<file path="config.mk">
export PLATFORM = asap7
export DESIGN_NAME = instr_issue_unit
export DESIGN_NICKNAME = d
export VERILOG_FILES = /design/src/rtl/instr_issue_unit_pkg.sv /design/src/rtl/instr_issue_unit_fields.sv /design/src/rtl/instr_issue_unit.sv
export SDC_FILE = /design/constraint.sdc
export NUM_CORES = 1
export LEC_CHECK = 0
export BUFFER_PORTS_ARGS = -buffer_cell BUFx2_ASAP7_75t_R
export CAP_MARGIN = 20
export CELL_PAD_IN_SITES_DETAIL_PLACEMENT = 1
export CELL_PAD_IN_SITES_GLOBAL_PLACEMENT = 2
export CORE_ASPECT_RATIO = 1.2
export CORE_MARGIN = 1.2
export CORE_UTILIZATION = 25
export CORNER = TC
export CTS_BUF_LIST = BUFx8_ASAP7_75t_R
export CTS_CLUSTER_DIAMETER = 8
export DETAILED_ROUTE_END_ITERATION = 10
export HOLD_SLACK_MARGIN = 15.0
export PLACE_DENSITY = 0.66
export RECOVER_POWER = 25
export SYNTH_ARGS = -nofsm -noshare
export SYNTH_HDL_FRONTEND = slang
export SYNTH_SLANG_ARGS = --single-unit
</file>
<file path="constraint.sdc">
# times in ps, capacitances in fF
create_clock -name clk -period 660 [get_ports clk]
set_input_delay 0 -clock clk [delete_from_list [all_inputs] [get_ports clk]]
set_output_delay 0 -clock clk [all_outputs]
set_load 1 [all_outputs]
</file>
<file path="src/rtl/instr_issue_unit_pkg.sv">
// Shared ISA constants, instruction field layout and the issue-state encoding.
// Field offsets are derived from the widths so the decoder and this front end stay in step.
package instr_issue_unit_pkg;

   localparam int OP_WIDTH       = 3;
   localparam int REG_ADDR_WIDTH = 3;
   localparam int INSTR_WIDTH    = 16;
   localparam int PC_WIDTH       = 8;
   localparam int DATA_WIDTH     = 8;

   // word = {opcode, rd, rs1, rs2, 4 spare}; I-type reuses rs2+spare as imm
   localparam int RS2_LSB   = INSTR_WIDTH - OP_WIDTH - 3*REG_ADDR_WIDTH;
   localparam int RS1_LSB   = RS2_LSB + REG_ADDR_WIDTH;
   localparam int RD_LSB    = RS1_LSB + REG_ADDR_WIDTH;
   localparam int OP_LSB    = RD_LSB + REG_ADDR_WIDTH;
   localparam int IMM_WIDTH = RS2_LSB + REG_ADDR_WIDTH;

   localparam logic [OP_WIDTH-1:0] OP_SUM   = 3'b000;
   localparam logic [OP_WIDTH-1:0] OP_SUB   = 3'b001;
   localparam logic [OP_WIDTH-1:0] OP_AND   = 3'b010;
   localparam logic [OP_WIDTH-1:0] OP_XOR   = 3'b011;
   localparam logic [OP_WIDTH-1:0] OP_ITYPE = 3'b100;
   localparam logic [OP_WIDTH-1:0] OP_NOP   = 3'b110;
   localparam logic [OP_WIDTH-1:0] OP_HALT  = 3'b111;

   typedef enum logic [2:0] {
      ST_IDLE,
      ST_FETCH,
      ST_WAIT,
      ST_ISSUE,
      ST_HALTED
   } issue_state_e;

endpackage

</file>
<file path="src/rtl/instr_issue_unit_fields.sv">
// Pure combinational split of an instruction word into decode fields; zero latency, no flow control.
module instr_issue_unit_fields
   import instr_issue_unit_pkg::*;
(
   input  logic [INSTR_WIDTH-1:0]    word_i,
   output logic [OP_WIDTH-1:0]       opcode_o,
   output logic [REG_ADDR_WIDTH-1:0] rd_o,
   output logic [REG_ADDR_WIDTH-1:0] rs1_o,
   output logic [REG_ADDR_WIDTH-1:0] rs2_o,
   output logic [DATA_WIDTH-1:0]     imm_o
);

   assign opcode_o = word_i[OP_LSB  +: OP_WIDTH];
   assign rd_o     = word_i[RD_LSB  +: REG_ADDR_WIDTH];
   assign rs1_o    = word_i[RS1_LSB +: REG_ADDR_WIDTH];
   assign rs2_o    = word_i[RS2_LSB +: REG_ADDR_WIDTH];
   assign imm_o    = DATA_WIDTH'(word_i[IMM_WIDTH-1:0]);

endmodule

</file>
<file path="src/rtl/instr_issue_unit.sv">
// Fetch front end: one outstanding imem read, issue to decode over valid/ready.
// Fetch-to-issue_valid is mem latency + 1; a stalled issue holds its fields and blocks the next fetch.
module instr_issue_unit
   import instr_issue_unit_pkg::*;
(
   input  logic                      clk,
   input  logic                      rst,
   input  logic                      start,
   input  logic [PC_WIDTH-1:0]       start_pc,
   output logic                      imem_req,
   output logic [PC_WIDTH-1:0]       imem_addr,
   input  logic                      imem_rvalid,
   input  logic [INSTR_WIDTH-1:0]    imem_rdata,
   input  logic                      redirect_valid,
   input  logic [PC_WIDTH-1:0]       redirect_pc,
   output logic                      issue_valid,
   input  logic                      issue_ready,
   output logic [OP_WIDTH-1:0]       issue_opcode,
   output logic [REG_ADDR_WIDTH-1:0] issue_rd,
   output logic [REG_ADDR_WIDTH-1:0] issue_rs1,
   output logic [REG_ADDR_WIDTH-1:0] issue_rs2,
   output logic [DATA_WIDTH-1:0]     issue_imm,
   output logic [PC_WIDTH-1:0]       issue_pc,
   output logic                      halted
);

   issue_state_e           state_q, state_d;
   logic [PC_WIDTH-1:0]    pc_q, pc_d;
   logic [PC_WIDTH-1:0]    issue_pc_q, issue_pc_d;
   logic [INSTR_WIDTH-1:0] word_q, word_d;
   logic                   discard_q, discard_d;

   // Fields decode from the latched word only, so imem_rdata never reaches issue_* directly
   instr_issue_unit_fields u_fields (
      .word_i   (word_q),
      .opcode_o (issue_opcode),
      .rd_o     (issue_rd),
      .rs1_o    (issue_rs1),
      .rs2_o    (issue_rs2),
      .imm_o    (issue_imm)
   );

   assign imem_req    = (state_q == ST_FETCH);
   assign imem_addr   = imem_req ? pc_q : '0;
   assign issue_valid = (state_q == ST_ISSUE);
   assign issue_pc    = issue_pc_q;
   assign halted      = (state_q == ST_HALTED);

   always_comb begin
      state_d    = state_q;
      pc_d       = pc_q;
      issue_pc_d = issue_pc_q;
      word_d     = word_q;
      discard_d  = discard_q;
      if (imem_rvalid) discard_d = 1'b0;

      case (state_q)
         ST_IDLE, ST_HALTED: begin
            if (start) begin
               pc_d    = start_pc;
               state_d = ST_FETCH;
            end
         end
         ST_FETCH: begin
            // The request already on the bus uses the old pc; its reply must be dropped
            state_d = ST_WAIT;
            if (redirect_valid) begin
               pc_d      = redirect_pc;
               discard_d = 1'b1;
            end
         end
         ST_WAIT: begin
            if (imem_rvalid) begin
               if (discard_q || redirect_valid) begin
                  if (redirect_valid) pc_d = redirect_pc;
                  state_d = ST_FETCH;
               end else begin
                  word_d     = imem_rdata;
                  issue_pc_d = pc_q;
                  state_d    = ST_ISSUE;
               end
            end else if (redirect_valid) begin
               pc_d      = redirect_pc;
               discard_d = 1'b1;
            end
         end
         ST_ISSUE: begin
            if (redirect_valid) begin
               pc_d    = redirect_pc;
               state_d = ST_FETCH;
            end else if (issue_ready) begin
               if (issue_opcode == OP_HALT) begin
                  state_d = ST_HALTED;
               end else begin
                  pc_d    = pc_q + 1'b1;
                  state_d = ST_FETCH;
               end
            end
         end
         default: state_d = ST_IDLE;
      endcase
   end

   always_ff @(posedge clk) begin
      if (rst) begin
         state_q    <= ST_IDLE;
         pc_q       <= '0;
         issue_pc_q <= '0;
         word_q     <= '0;
         discard_q  <= 1'b0;
      end else begin
         state_q    <= state_d;
         pc_q       <= pc_d;
         issue_pc_q <= issue_pc_d;
         word_q     <= word_d;
         discard_q  <= discard_d;
      end
   end

endmodule

</file>
# == Word level (Yosys, flattened, before mapping) ==
# Cells that the tools add are included.
# totals
out_inout_bits,39
ramBits,0
inputBits,38
latchBits,0
memories,0
rom_bits,0
wordCells,44
register_bits,36
# op_classes
addsub,1
n_eq_ne,10
shift,0
reduce_logical,7
mux,20
div_mod_pow,0
bitwise_logic,1
multipliers,0
magnitude_cmp,0
# ops
op,n
$mux 8,8
$pmux 8 s4,1
$mux 3,5
$pmux 3 s4,1
$add 8x1->8 const B,1
$eq 3x2->1 const B,2
$eq 3x3->1 const B,2
$ne 3x3->1 const B,2
$reduce_and 3->1,2
$reduce_and 5->1,1
$ne 2x2->1 const B,2
$reduce_bool 4->1,1
$eq 3x1->1 const B,1
$logic_not 3->1,1
$mux 1,3
$ne 3x2->1 const B,1
$mux 2,1
$pmux 1 s2,1
$reduce_or 2->1,1
$logic_or 1x1->1,1
$not 1->1,1

# == Logic depth before layout (Yosys ltp) ==
# Gate-level depths: netlist of run 1.
# depth
depth_word,5
depth_mapped,7
depth_no_buf,5

# == Cells and area by module ==
# A second synthesis of run 1 with hierarchy kept.
# unflattened
hier_cells,260
hier_area_um2,30.574
# modules_own_cells
mod,area_per_inst_um2,cells_each,instances
instr_issue_unit,29.073,239,1
instr_issue_unit_fields,1.502,21,1

# == Least setup slack after synthesis of run 1 ==
# OpenSTA, ideal clock, no wires.
# synth_timing
kind,register -> register
startpoint,register pc_q[3]
endpoint,register pc_q[7]
path_slack_ps,400.4
synth_period_minus_slack_ps,259.6
arrival_ps,252.8
path_stages_with_launch,6
t_required_ps,653.2
path_buffers,0
path_cell_list,DFFHQNx1 -> OR5x1 -> OR3x1 -> AND3x1 -> OR5x1 -> OA211x2
# synth_between
elab_chain_cells,5
# synth_lines
item,line,text
"start, declared",instr_issue_unit.sv:28,"logic [PC_WIDTH-1:0] pc_q, pc_d;"
"start signal, assigned",instr_issue_unit.sv:113,pc_q <= pc_d;
$add 8x1->8,instr_issue_unit.sv:95,pc_d = pc_q + 1'b1;
$mux 8,instr_issue_unit.sv:92,if (issue_opcode == OP_HALT) begin
$mux 8,instr_issue_unit.sv:91,end else if (issue_ready) begin
$mux 8,instr_issue_unit.sv:88,if (redirect_valid) begin
$pmux 8 s4,instr_issue_unit.sv:57,case (state_q)
# No other way between the ends. The select of a mux whose other input is x is not followed.
# A chain may end at the register's enable or synchronous reset.

# == Final worst setup path of run 1 ==
# layout_timing
startpoint,register state_q[0]
endpoint,register word_q[2]
# layout_between
elab_chain_cells,2
# layout_lines
item,line,text
"start, declared",instr_issue_unit.sv:27,"issue_state_e state_q, state_d;"
"start signal, assigned",instr_issue_unit.sv:112,state_q <= state_d;
$eq 3x2->1,instr_issue_unit.sv:57,
$reduce_and 3->1 (no source line),n/a,
"end signal, assigned",instr_issue_unit.sv:115,word_q <= word_d;
"end, declared",instr_issue_unit.sv:30,"logic [INSTR_WIDTH-1:0] word_q, word_d;"
# No other way between the ends.

==> impl_metrics.tcl, run 1 <==
set metrics [dict create \
    outcome "finished, final reports clean" \
    grt_use_m4_pct 2.313 \
    synth_area_per_cell_sq_um 0.1177 \
    cts_setup_buffers 0 \
    grt_pass1_vias 2693 \
    power_frac_comb_pct 36.6 \
    p_sw_uw 72.99 \
    top_usage_layer "M2" \
    nets 400 \
    cts_tree "done" \
    yosysMostFrequentCell "INVx1" \
    p_per_area_nw_per_um2 5445 \
    pwr-share-seq_pct 40.2 \
    fmax_mhz 2437 \
    io-pin-count 77 \
    arrival_ps 452 \
    viasPerCell 5.960 \
    p_int_uw 148.2 \
    maxCapViolCount 0 \
    worstMarginPinSlew_ps 183.1 \
    gp_congestion 0.4982 \
    drcViolationCount 0 \
    area_growth_pct 36.44 \
    cts.sinks 36 \
    worstSetupEndpointType "flop" \
    yosys_most_used_dff "DFFHQNx1" \
    synth-seq-cells 36 \
    grt_start_max_net_pins 33 \
    cts_htree_levels 2 \
    syn_area_sq_um 29.77 \
    cts_buffer_depth 2 \
    die_w_um 12.36 \
    fin_crit_ps 410.3 \
    yosysSeqAreaShare_pct 35.26 \
    vias 2676 \
    grt_remaining_overflow 0 \
    ant_nets 0 \
    dieArea_sq_um 177.4 \
    synth.top_cells.by_count "INVx1 (40), AO21x1 (39), DFFHQNx1 (36), OA211x2 (28), BUFx2 (19)" \
    core-area_sq_um 114.7 \
    wl_um 857 \
    async_flop_share_pct 0 \
    grt_use_total_pct 5.937 \
    antenna_cells 0 \
    io_buffers 75 \
    fin_setup_tns_ps 0 \
    synth_area_leader_cell "DFFHQNx1" \
    synth.distinct_cells 28 \
    dr.pass1.iters 3 \
    synthCells 253 \
    synthTopCellsByArea "DFFHQNx1 (35%), AO21x1 (11%), OA211x2 (11%), INVx1 (5.9%), BUFx2 (4.7%)" \
    use_m3_pct 11.65 \
    rows 43 \
    report.power.total_uw 221.2 \
    root_buffer "BUFx8" \
    grt_pass1_wl_um 1363 \
    synth_fp_nets 291 \
    clock_latency_ps 48 \
    grtUsagem2_pct 13.41 \
    path_class "flop to flop" \
    hold_path_class "primary input to flop" \
    hold_viol 0 \
    rsz0062_at_grt "false" \
    ys.warnings.count 1 \
    yosysTopAreaCellShare_pct 35.26 \
    leakage_uw 0.03707 \
    whs_ps 16.98 \
    drt_iter0_drc 88 \
    crit_fanout 25 \
    hpwlAfterDp_um 627.8 \
    skew_ps 2.363 \
    initial_core_util_pct 25.95 \
    pwr-share-clk_pct 23.3 \
    post_drt_wl_per_cell_um 1.909 \
    relSlewSlack_pct 42.77 \
    die_h_um 14.35 \
    drv_slew 0 \
    cts_resized 0 \
    required_ps 702 \
    setup_viol 0 \
    clk_pin_slew_ps 16 \
    period_share_pct 62.17 \
    switching_share_pct 33.00 \
    ir_worst_vdd_v 0.001376 \
    startpoint_type "flop" \
    cts_buffers 5 \
    drive_gt1_share_pct 52.07 \
]
[cell usage in the layout, fill, tap and decap left out, types with 5 or more instances in the layout]
cell and n:
BUFx2 127, INVx1 41, AO21x1 39, DFFHQNx1 36
OA211x2 28, AND2x2 12, OA21x2 10, AO32x1 8
NOR2x1 7, AND3x1 6, OR3x1 6, NAND2x1 5
OR4x1 5, BUFx8 5
[through the flow]
stage,cell area [sq um],util (%),worst slack [ps],std cells
floorplan,29.77,-,400.4,253
detailed placement,35.78,31.19,247.4,389
global route,40.62,35.40,224.3,449
global placement,35.78,31.19,247.9,389
CTS,40.62,35.40,245.0,449
finish,40.62,35.40,249.7,449
[layer usage]
metal | vias up | wire (um)
M7 | - | 0
M6 | 0 | 0
M5 | 0 | 25
M4 | 32 | 76
M3 | 135 | 402
M2 | 1408 | 353
M1 | 1101 | -
[logic make-up (layout without fill, tap and decap cells)]
| group | after synthesis | count (layout) | synth area share (%) |
|---|---|---|---|
| other | 1 | 1 | 0.1469 |
| AND/OR/NAND/NOR | 53 | 53 | 16.99 |
| XOR/XNOR | 2 | 2 | 1.077 |
| flip-flops | 36 | 36 | 35.26 |
| buffers and inverters | 66 | 176 | 12.68 |
| AO/OA/AOI/OAI | 95 | 95 | 33.84 |
[timing repair]
item                                   4_1_cts  5_1_grt
hold buffers                                52        0
endpoints found under the hold margin       25        0
setup endpoints to repair                    0        0
[flip-flops by register name (all words and copies together) (netlist names)]
signal / flops
state_q: 3
pc_q: 8
word_q: 16
issue_pc: 8
discard_q: 1
[cell type report]
cell class,count,area (sq um)
Fill cell,741,74.11
Multi-Input combinational cell,150,15.45
Sequential cell,36,10.50
Timing Repair Buffer,127,9.258
Tap cell,86,2.508
Inverter,41,1.808
Clock buffer,5,0.8748
Clock inverter,3,0.1750
Tie cell,1,0.04374
[critical path, cell delays in order, from the launching register on]
cell and delay (ps):
DFFHQNx1 113, AND4x1 123, NAND2x1 100, OA211x2 63
[power groups by stage]
stage | Clock (uW) | Combinational [uW] | Sequential, uW
floorplan | 0 | 65.8 | 85.4
global placement | 0 | 74.7 | 90.9
detailed placement | 0 | 74.6 | 91.0
CTS | 51.8 | 81.9 | 88.9
global route | 53.9 | 85.9 | 89.7
finish | 51.5 | 80.9 | 88.8
[final timing paths]
path / startpoint / end / slack, ps / cells after the start
hold reg to reg: pc_q[6] / pc_q[6] / 79 / 2
setup / recovery: state_q[0] / word_q[2] / 250 / 3
setup reg to reg: state_q[0] / word_q[2] / 250 / 3
hold / removal: imem_rdata[0] / word_q[0] / 17 / 4
No activity file was read; power rests on OpenSTA's default activity.
==> inputs of run 2 (changes only) <==
--- a/config.mk
+++ b/config.mk
@@ -17,7 +17,7 @@
 export CTS_CLUSTER_DIAMETER = 8
 export DETAILED_ROUTE_END_ITERATION = 10
 export HOLD_SLACK_MARGIN = 15.0
-export PLACE_DENSITY = 0.66
+export PLACE_DENSITY = 0.69
 export RECOVER_POWER = 25
 export SYNTH_ARGS = -nofsm -noshare
 export SYNTH_HDL_FRONTEND = slang
==> constraint.sdc (replaced) <==
# times in ps, capacitances in fF
create_clock -name clk -period 336 [get_ports clk]
set_input_delay 0 -clock clk [delete_from_list [all_inputs] [get_ports clk]]
set_output_delay 0 -clock clk [all_outputs]
set_load 1 [all_outputs]
==> run 2 against run 1 <==
Effect of this change: sequential cell count did not move; sequential share of layout area shrank 0.54 points; non-clock buffer count increased by 8; via count grew 2.2%; wire length did not move; worst hold slack worse by 0.49 ps; largest cell class unchanged; clock power increased by 100%; cell count grew 1.8%; critical endpoint is now pc_q[1]; die area unchanged; global-route usage fell by 0.081 points; core utilization grew 0.76 points; critical path depth is 3 higher.
==> impl_metrics.tcl, run 2 (synthesis gave the netlist of run 1 again) <==
set metrics [dict create \
    outcome "finished, final reports clean" \
    place_area_sq_um 36.68 \
    vias 2734 \
    grt_use_total_pct 5.856 \
    slowest_stage "DFFHQNx1" \
    root_buffer "BUFx8" \
    drive_gt1_share_pct 53.37 \
    fin_setup_tns_ps 0 \
    ir_worst_vdd_v 0.002949 \
    setup_viol 0 \
    wl_um 857 \
    dieArea_sq_um 177.4 \
    worstMarginPinSlew_ps 188.0 \
    pwr-share-clk_pct 23.2 \
    area_growth_pct 39.37 \
    layout_common_cells "BUFx2 (126), INVx1 (40), AO21x1 (39), DFFHQNx1 (36), OA211x2 (28)" \
    p_sw_uw 145.8 \
    hold_path_class "primary input to flop" \
    rows 43 \
    hold_viol 0 \
    startpoint "state_q[0]" \
    ant_nets 0 \
    final_util_pct 36.17 \
    path_class "flop to flop" \
    cts_htree_levels 2 \
    die_h_um 14.35 \
    period_share_pct 88.98 \
    grt_remaining_overflow 0 \
    drcViolationCount 0 \
    power_frac_comb_pct 38.6 \
    die_w_um 12.36 \
    grt_start_max_net_pins 33 \
    core-area_sq_um 114.7 \
    regToRegSetupSlack_ps 37 \
    pwr-share-seq_pct 38.2 \
    p_per_area_nw_per_um2 10710 \
    setup_slack_ps 37.03 \
    skew_ps 2.014 \
    cts_buffers 5 \
    rr_startpoint "state_q[0]" \
    leakage_uw 0.03861 \
    post_drt_wl_per_cell_um 1.875 \
    nets 408 \
    regMostFlops "word_q" \
    cts_buffer_depth 2 \
    crit_fanout 12 \
    initial_core_util_pct 25.95 \
    antenna_cells 0 \
    required_ps 373 \
    grt_pass1_wl_um 1357 \
    startpoint_type "flop" \
    clk_pin_slew_ps 16 \
    critical_path.max_stage_delay_ps 74 \
    arrival_ps 336 \
    gp_congestion 0.5196 \
    fmax_mhz 3345 \
    viasPerCell 5.982 \
    dr.pass1.iters 2 \
    io-pin-count 77 \
    largest_register_ffs 16 \
    crit_chain "BUFx6f -> NAND2x2 -> AND4x1 -> NOR2x1 -> AOI211x1 -> BUFx2" \
    drt_iter0_drc 56 \
    dpl_worst_slack_ps 42.55 \
    cts_tree "done" \
    final_common_cell "BUFx2" \
    drv_slew 0 \
    fin_crit_ps 299.0 \
    io_buffers 75 \
    grt_pass1_vias 2789 \
    worstSetupEndpointType "flop" \
    p_int_uw 298.5 \
    cts_setup_buffers 0 \
    switching_share_pct 32.82 \
    maxCapViolCount 0 \
    rsz0062_at_grt "false" \
    cts.sinks 36 \
    hpwlAfterDp_um 644.1 \
    final_area_sq_um 41.49 \
    relSlewSlack_pct 41.25 \
    clock_latency_ps 47 \
    hp-start "start_pc[6]" \
    report.power.total_uw 444.4 \
]
run 2: changes by cell type in the layout (fill, tap and decap cells not counted):
cell    change
BUFx3       +7
BUFx6f      +2
BUFx2       -1
INVx1       -1
INVx2       +1
INVx3       -1
INVx5       +1
run 2: path summary, 6_finish.rpt:
kind              endpoint  cells past startpoint
setup reg to reg   pc_q[1]                      6
setup / recovery   pc_q[1]                      6
hold / removal     pc_q[6]                      5
hold reg to reg    pc_q[6]                      2
run 2: power groups by stage:
stage	combinational, uW	clock [uW]	sequential (uW)
after detailed placement	159	0	174
after floorplan	129	0	168
final	172	103	170
after global placement	159	0	174
after CTS	173	105	170
after global routing	181	109	171
run 2: routing by layer:
layer / GRT usage [%] / wire (um) / share of wire, % / up-vias
M2: 12.87 / 349 / 41 / 1439
M5: 1.530 / 25 / 2.9 / 0
M3: 12.01 / 406 / 47 / 146
M1: - / - / - / 1117
M7: 0 / 0 / 0 / -
M6: 0 / 0 / 0 / 0
M4: 1.995 / 75 / 8.8 / 32
run 2: area by class of cell:
cell class	count	area, sq um
Fill cell	773	73.24
Multi-Input combinational cell	150	15.45
Inverter	41	1.808
Tie cell	1	0.04374
Clock inverter	3	0.2187
Timing Repair Buffer	135	10.09
Clock buffer	5	0.8748
Tap cell	86	2.508
Sequential cell	36	10.50
run 2: worst max-delay path: cells and delay by family (launching register included):
family	cells	cell delay [ps]
AND/OR/NAND/NOR	3	133
flip-flops	1	74
buffers and inverters	2	57
AO/OA/AOI/OAI	1	22
run 2: stage by stage:
step,hold WS (ps),std cells
floorplan,14.42,253
global placement,29.78,398
detailed placement,30.63,398
CTS,15.32,457
global route,16.26,457
finish,16.49,457
run 2: timing repair:
action / CTS / global route
endpoints found under the setup margin: 0 / 0
hold endpoints to repair: 26 / 0
gates resized for setup: 0 / 0
hold buffers: 51 / 0
==> inputs of run 3 (changes only) <==
--- a/config.mk
+++ b/config.mk
@@ -9,15 +9,15 @@
 export CAP_MARGIN = 20
 export CELL_PAD_IN_SITES_DETAIL_PLACEMENT = 1
 export CELL_PAD_IN_SITES_GLOBAL_PLACEMENT = 2
-export CORE_ASPECT_RATIO = 1.2
+export CORE_ASPECT_RATIO = 1.75
 export CORE_MARGIN = 1.2
-export CORE_UTILIZATION = 25
+export CORE_UTILIZATION = 29
 export CORNER = TC
 export CTS_BUF_LIST = BUFx8_ASAP7_75t_R
 export CTS_CLUSTER_DIAMETER = 8
 export DETAILED_ROUTE_END_ITERATION = 10
 export HOLD_SLACK_MARGIN = 15.0
-export PLACE_DENSITY = 0.69
+export PLACE_DENSITY = 0.78
 export RECOVER_POWER = 25
 export SYNTH_ARGS = -nofsm -noshare
 export SYNTH_HDL_FRONTEND = slang
==> run 3 against run 2 <==
Effect of this change: cell count increased by 1.5%; critical path type unchanged; highest routed layer unchanged; setup slack worse by 8.4 ps; final area is 0.49% lower; clock power shrank 7%; die area is 10% lower; count of clock-buffer cells in the layout is the same; fmax down 2.7%; power is 2.5% lower.
==> impl_metrics.tcl, run 3 (synthesis gave the netlist of run 1 again) <==
set metrics [dict create \
    regToRegSetupSlack_ps 29 \
    area_growth_pct 38.69 \
    ant_nets 0 \
    maxCapViolCount 0 \
    grt_remaining_overflow 0 \
    drv_slew 0 \
    period_share_pct 91.49 \
    arrival_ps 344 \
    wl_um 843 \
    p_per_area_nw_per_um2 10490 \
    nets 404 \
    cts_tree "done" \
    root_buffer "BUFx8" \
    layout_common_cells "BUFx2 (124), INVx1 (41), AO21x1 (39), DFFHQNx1 (36), OA211x2 (28)" \
    grt_use_total_pct 6.410 \
    grt_start_max_net_pins 33 \
    largest_register_ffs 16 \
    clock_latency_ps 48 \
    cts.sinks 36 \
    fillers 709 \
    pwr-share-seq_pct 39.6 \
    cts_resized 0 \
    die_h_um 15.80 \
    drive_gt1_share_pct 52.46 \
    wl_m2_um 302 \
    outcome "finished, final reports clean" \
    fmax_mhz 3253 \
    power_frac_comb_pct 38.2 \
    rr_endpoint "pc_q[6]" \
    p_int_uw 293.5 \
    startpoint_type "flop" \
    whs_ps 17.70 \
    p_sw_uw 139.7 \
    multi_input_area_sq_um 15.45 \
    cts_htree_levels 2 \
    final_common_cell "BUFx2" \
    dr.pass1.iters 3 \
    cts_buffers 5 \
    dieArea_sq_um 159.0 \
    path_class "flop to flop" \
    crit_chain "NAND2x2 -> OAI21x1 -> NOR2x1 -> AOI211x1 -> BUFx2" \
    fin_crit_ps 307.4 \
    core-area_sq_um 100.7 \
    final_area_sq_um 41.29 \
    grt_pass1_vias 2711 \
    pwr-share-clk_pct 22.2 \
    rr_startpoint "state_q[0]" \
    relSlewSlack_pct 40.78 \
    skew_ps 2.578 \
    hold_path_class "primary input to flop" \
    gp_congestion 0.5147 \
    initial_core_util_pct 29.56 \
    worstMarginPinSlew_ps 189.5 \
    grt_pass1_wl_um 1296 \
    vias 2713 \
    crit_fanout 14 \
    cp_top_family "flip-flops" \
    setup_viol 0 \
    register_area_sq_um 10.50 \
    path_buf_inv 1 \
    reg2regPathDepth 5 \
    worst-path-stages 5 \
    clk_pin_slew_ps 16 \
    slowest_stage "DFFHQNx1" \
    antenna_cells 0 \
    ir_worst_vdd_v 0.002619 \
    hold_viol 0 \
    place_area_sq_um 36.74 \
    io-pin-count 77 \
    leakage_uw 0.03780 \
    regMostFlops "word_q" \
    final_util_pct 40.99 \
    post_drt_wl_per_cell_um 1.817 \
    rows 49 \
    wl_m4_um 60 \
    min_path_cells 4 \
    instances_no_fill 464 \
    required_ps 373 \
    placedCellCount 408 \
    cts_buffer_depth 2 \
    drcViolationCount 0 \
    hpwlAfterDp_um 624.4 \
    die_w_um 10.06 \
    io_buffers 75 \
    critical_path.max_stage_delay_ps 97 \
    wl_m3_um 449 \
    switching_share_pct 32.25 \
    fin_setup_tns_ps 0 \
    worstSetupEndpointType "flop" \
    startpoint "state_q[0]" \
    viasPerCell 5.847 \
    endpoint "pc_q[6]" \
    rsz0062_at_grt "false" \
    drt_iter0_drc 86 \
]
[run 3: changes by cell type in the layout (fill, tap and decap cells not counted), sizes merged]
cell / delta
INV: -1
BUF: -4
[run 3: power groups by stage]
stage / logic, uW / registers, uW / clock network [uW]
global placement: 152 / 176 / 0
global route: 173 / 173 / 102
CTS: 166 / 172 / 98.3
finish: 165 / 172 / 96.1
detailed placement: 152 / 176 / 0
floorplan: 129 / 168 / 0
[run 3: worst min-delay path, delay by kind of cell]
family / cells / cell delay, ps
buf+inv: 1 / 16
compound gates: 3 / 63
[run 3: per-stage QoR]
| stage | total power [uW] | setup slack (ps) |
|---|---|---|
| final | 433.2 | 28.58 |
| after CTS | 436.1 | 31.34 |
| after global placement | 327.5 | 40.11 |
| after global routing | 448.1 | 16.25 |
| after detailed placement | 328.3 | 34.82 |
| after floorplan | 296.9 | 76.41 |
[run 3: worst min-delay path by stage]
stage	startpoint	to	slack, ps
2_1_floorplan	redirect_pc[2]	pc_q[2]	14
3_3_place_gp	rst	state_q[2]	29
3_5_place_dp	rst	state_q[2]	29
4_1_cts	imem_rdata[0]	word_q[0]	17
5_1_grt	imem_rdata[14]	word_q[14]	17
6_report	start_pc[4]	pc_q[4]	18
[run 3: metal layers]
layer / vias to the layer above / GRT usage [%] / part of all wire, %
M3: 121 / 14.73 / 53
M7: - / 0 / 0
M4: 36 / 1.881 / 7.1
M6: 0 / 0 / 0
M5: 0 / 2.302 / 3.7
M1: 1108 / - / -
M2: 1448 / 11.85 / 36
[run 3: timing repair]
item	in CTS	in global routing
hold buffers	49	0
hold endpoints to repair	25	0
setup buffers	0	0
[run 3: layout make-up]
class	count	share of cell area, %
multi-input combinational	150	37.43
tie	1	0.1059
sequential	36	25.42
tap	98	6.921
clock buffer	5	2.119
clock inverter	2	0.2472
inverter	41	4.379
timing repair buffer	131	23.38
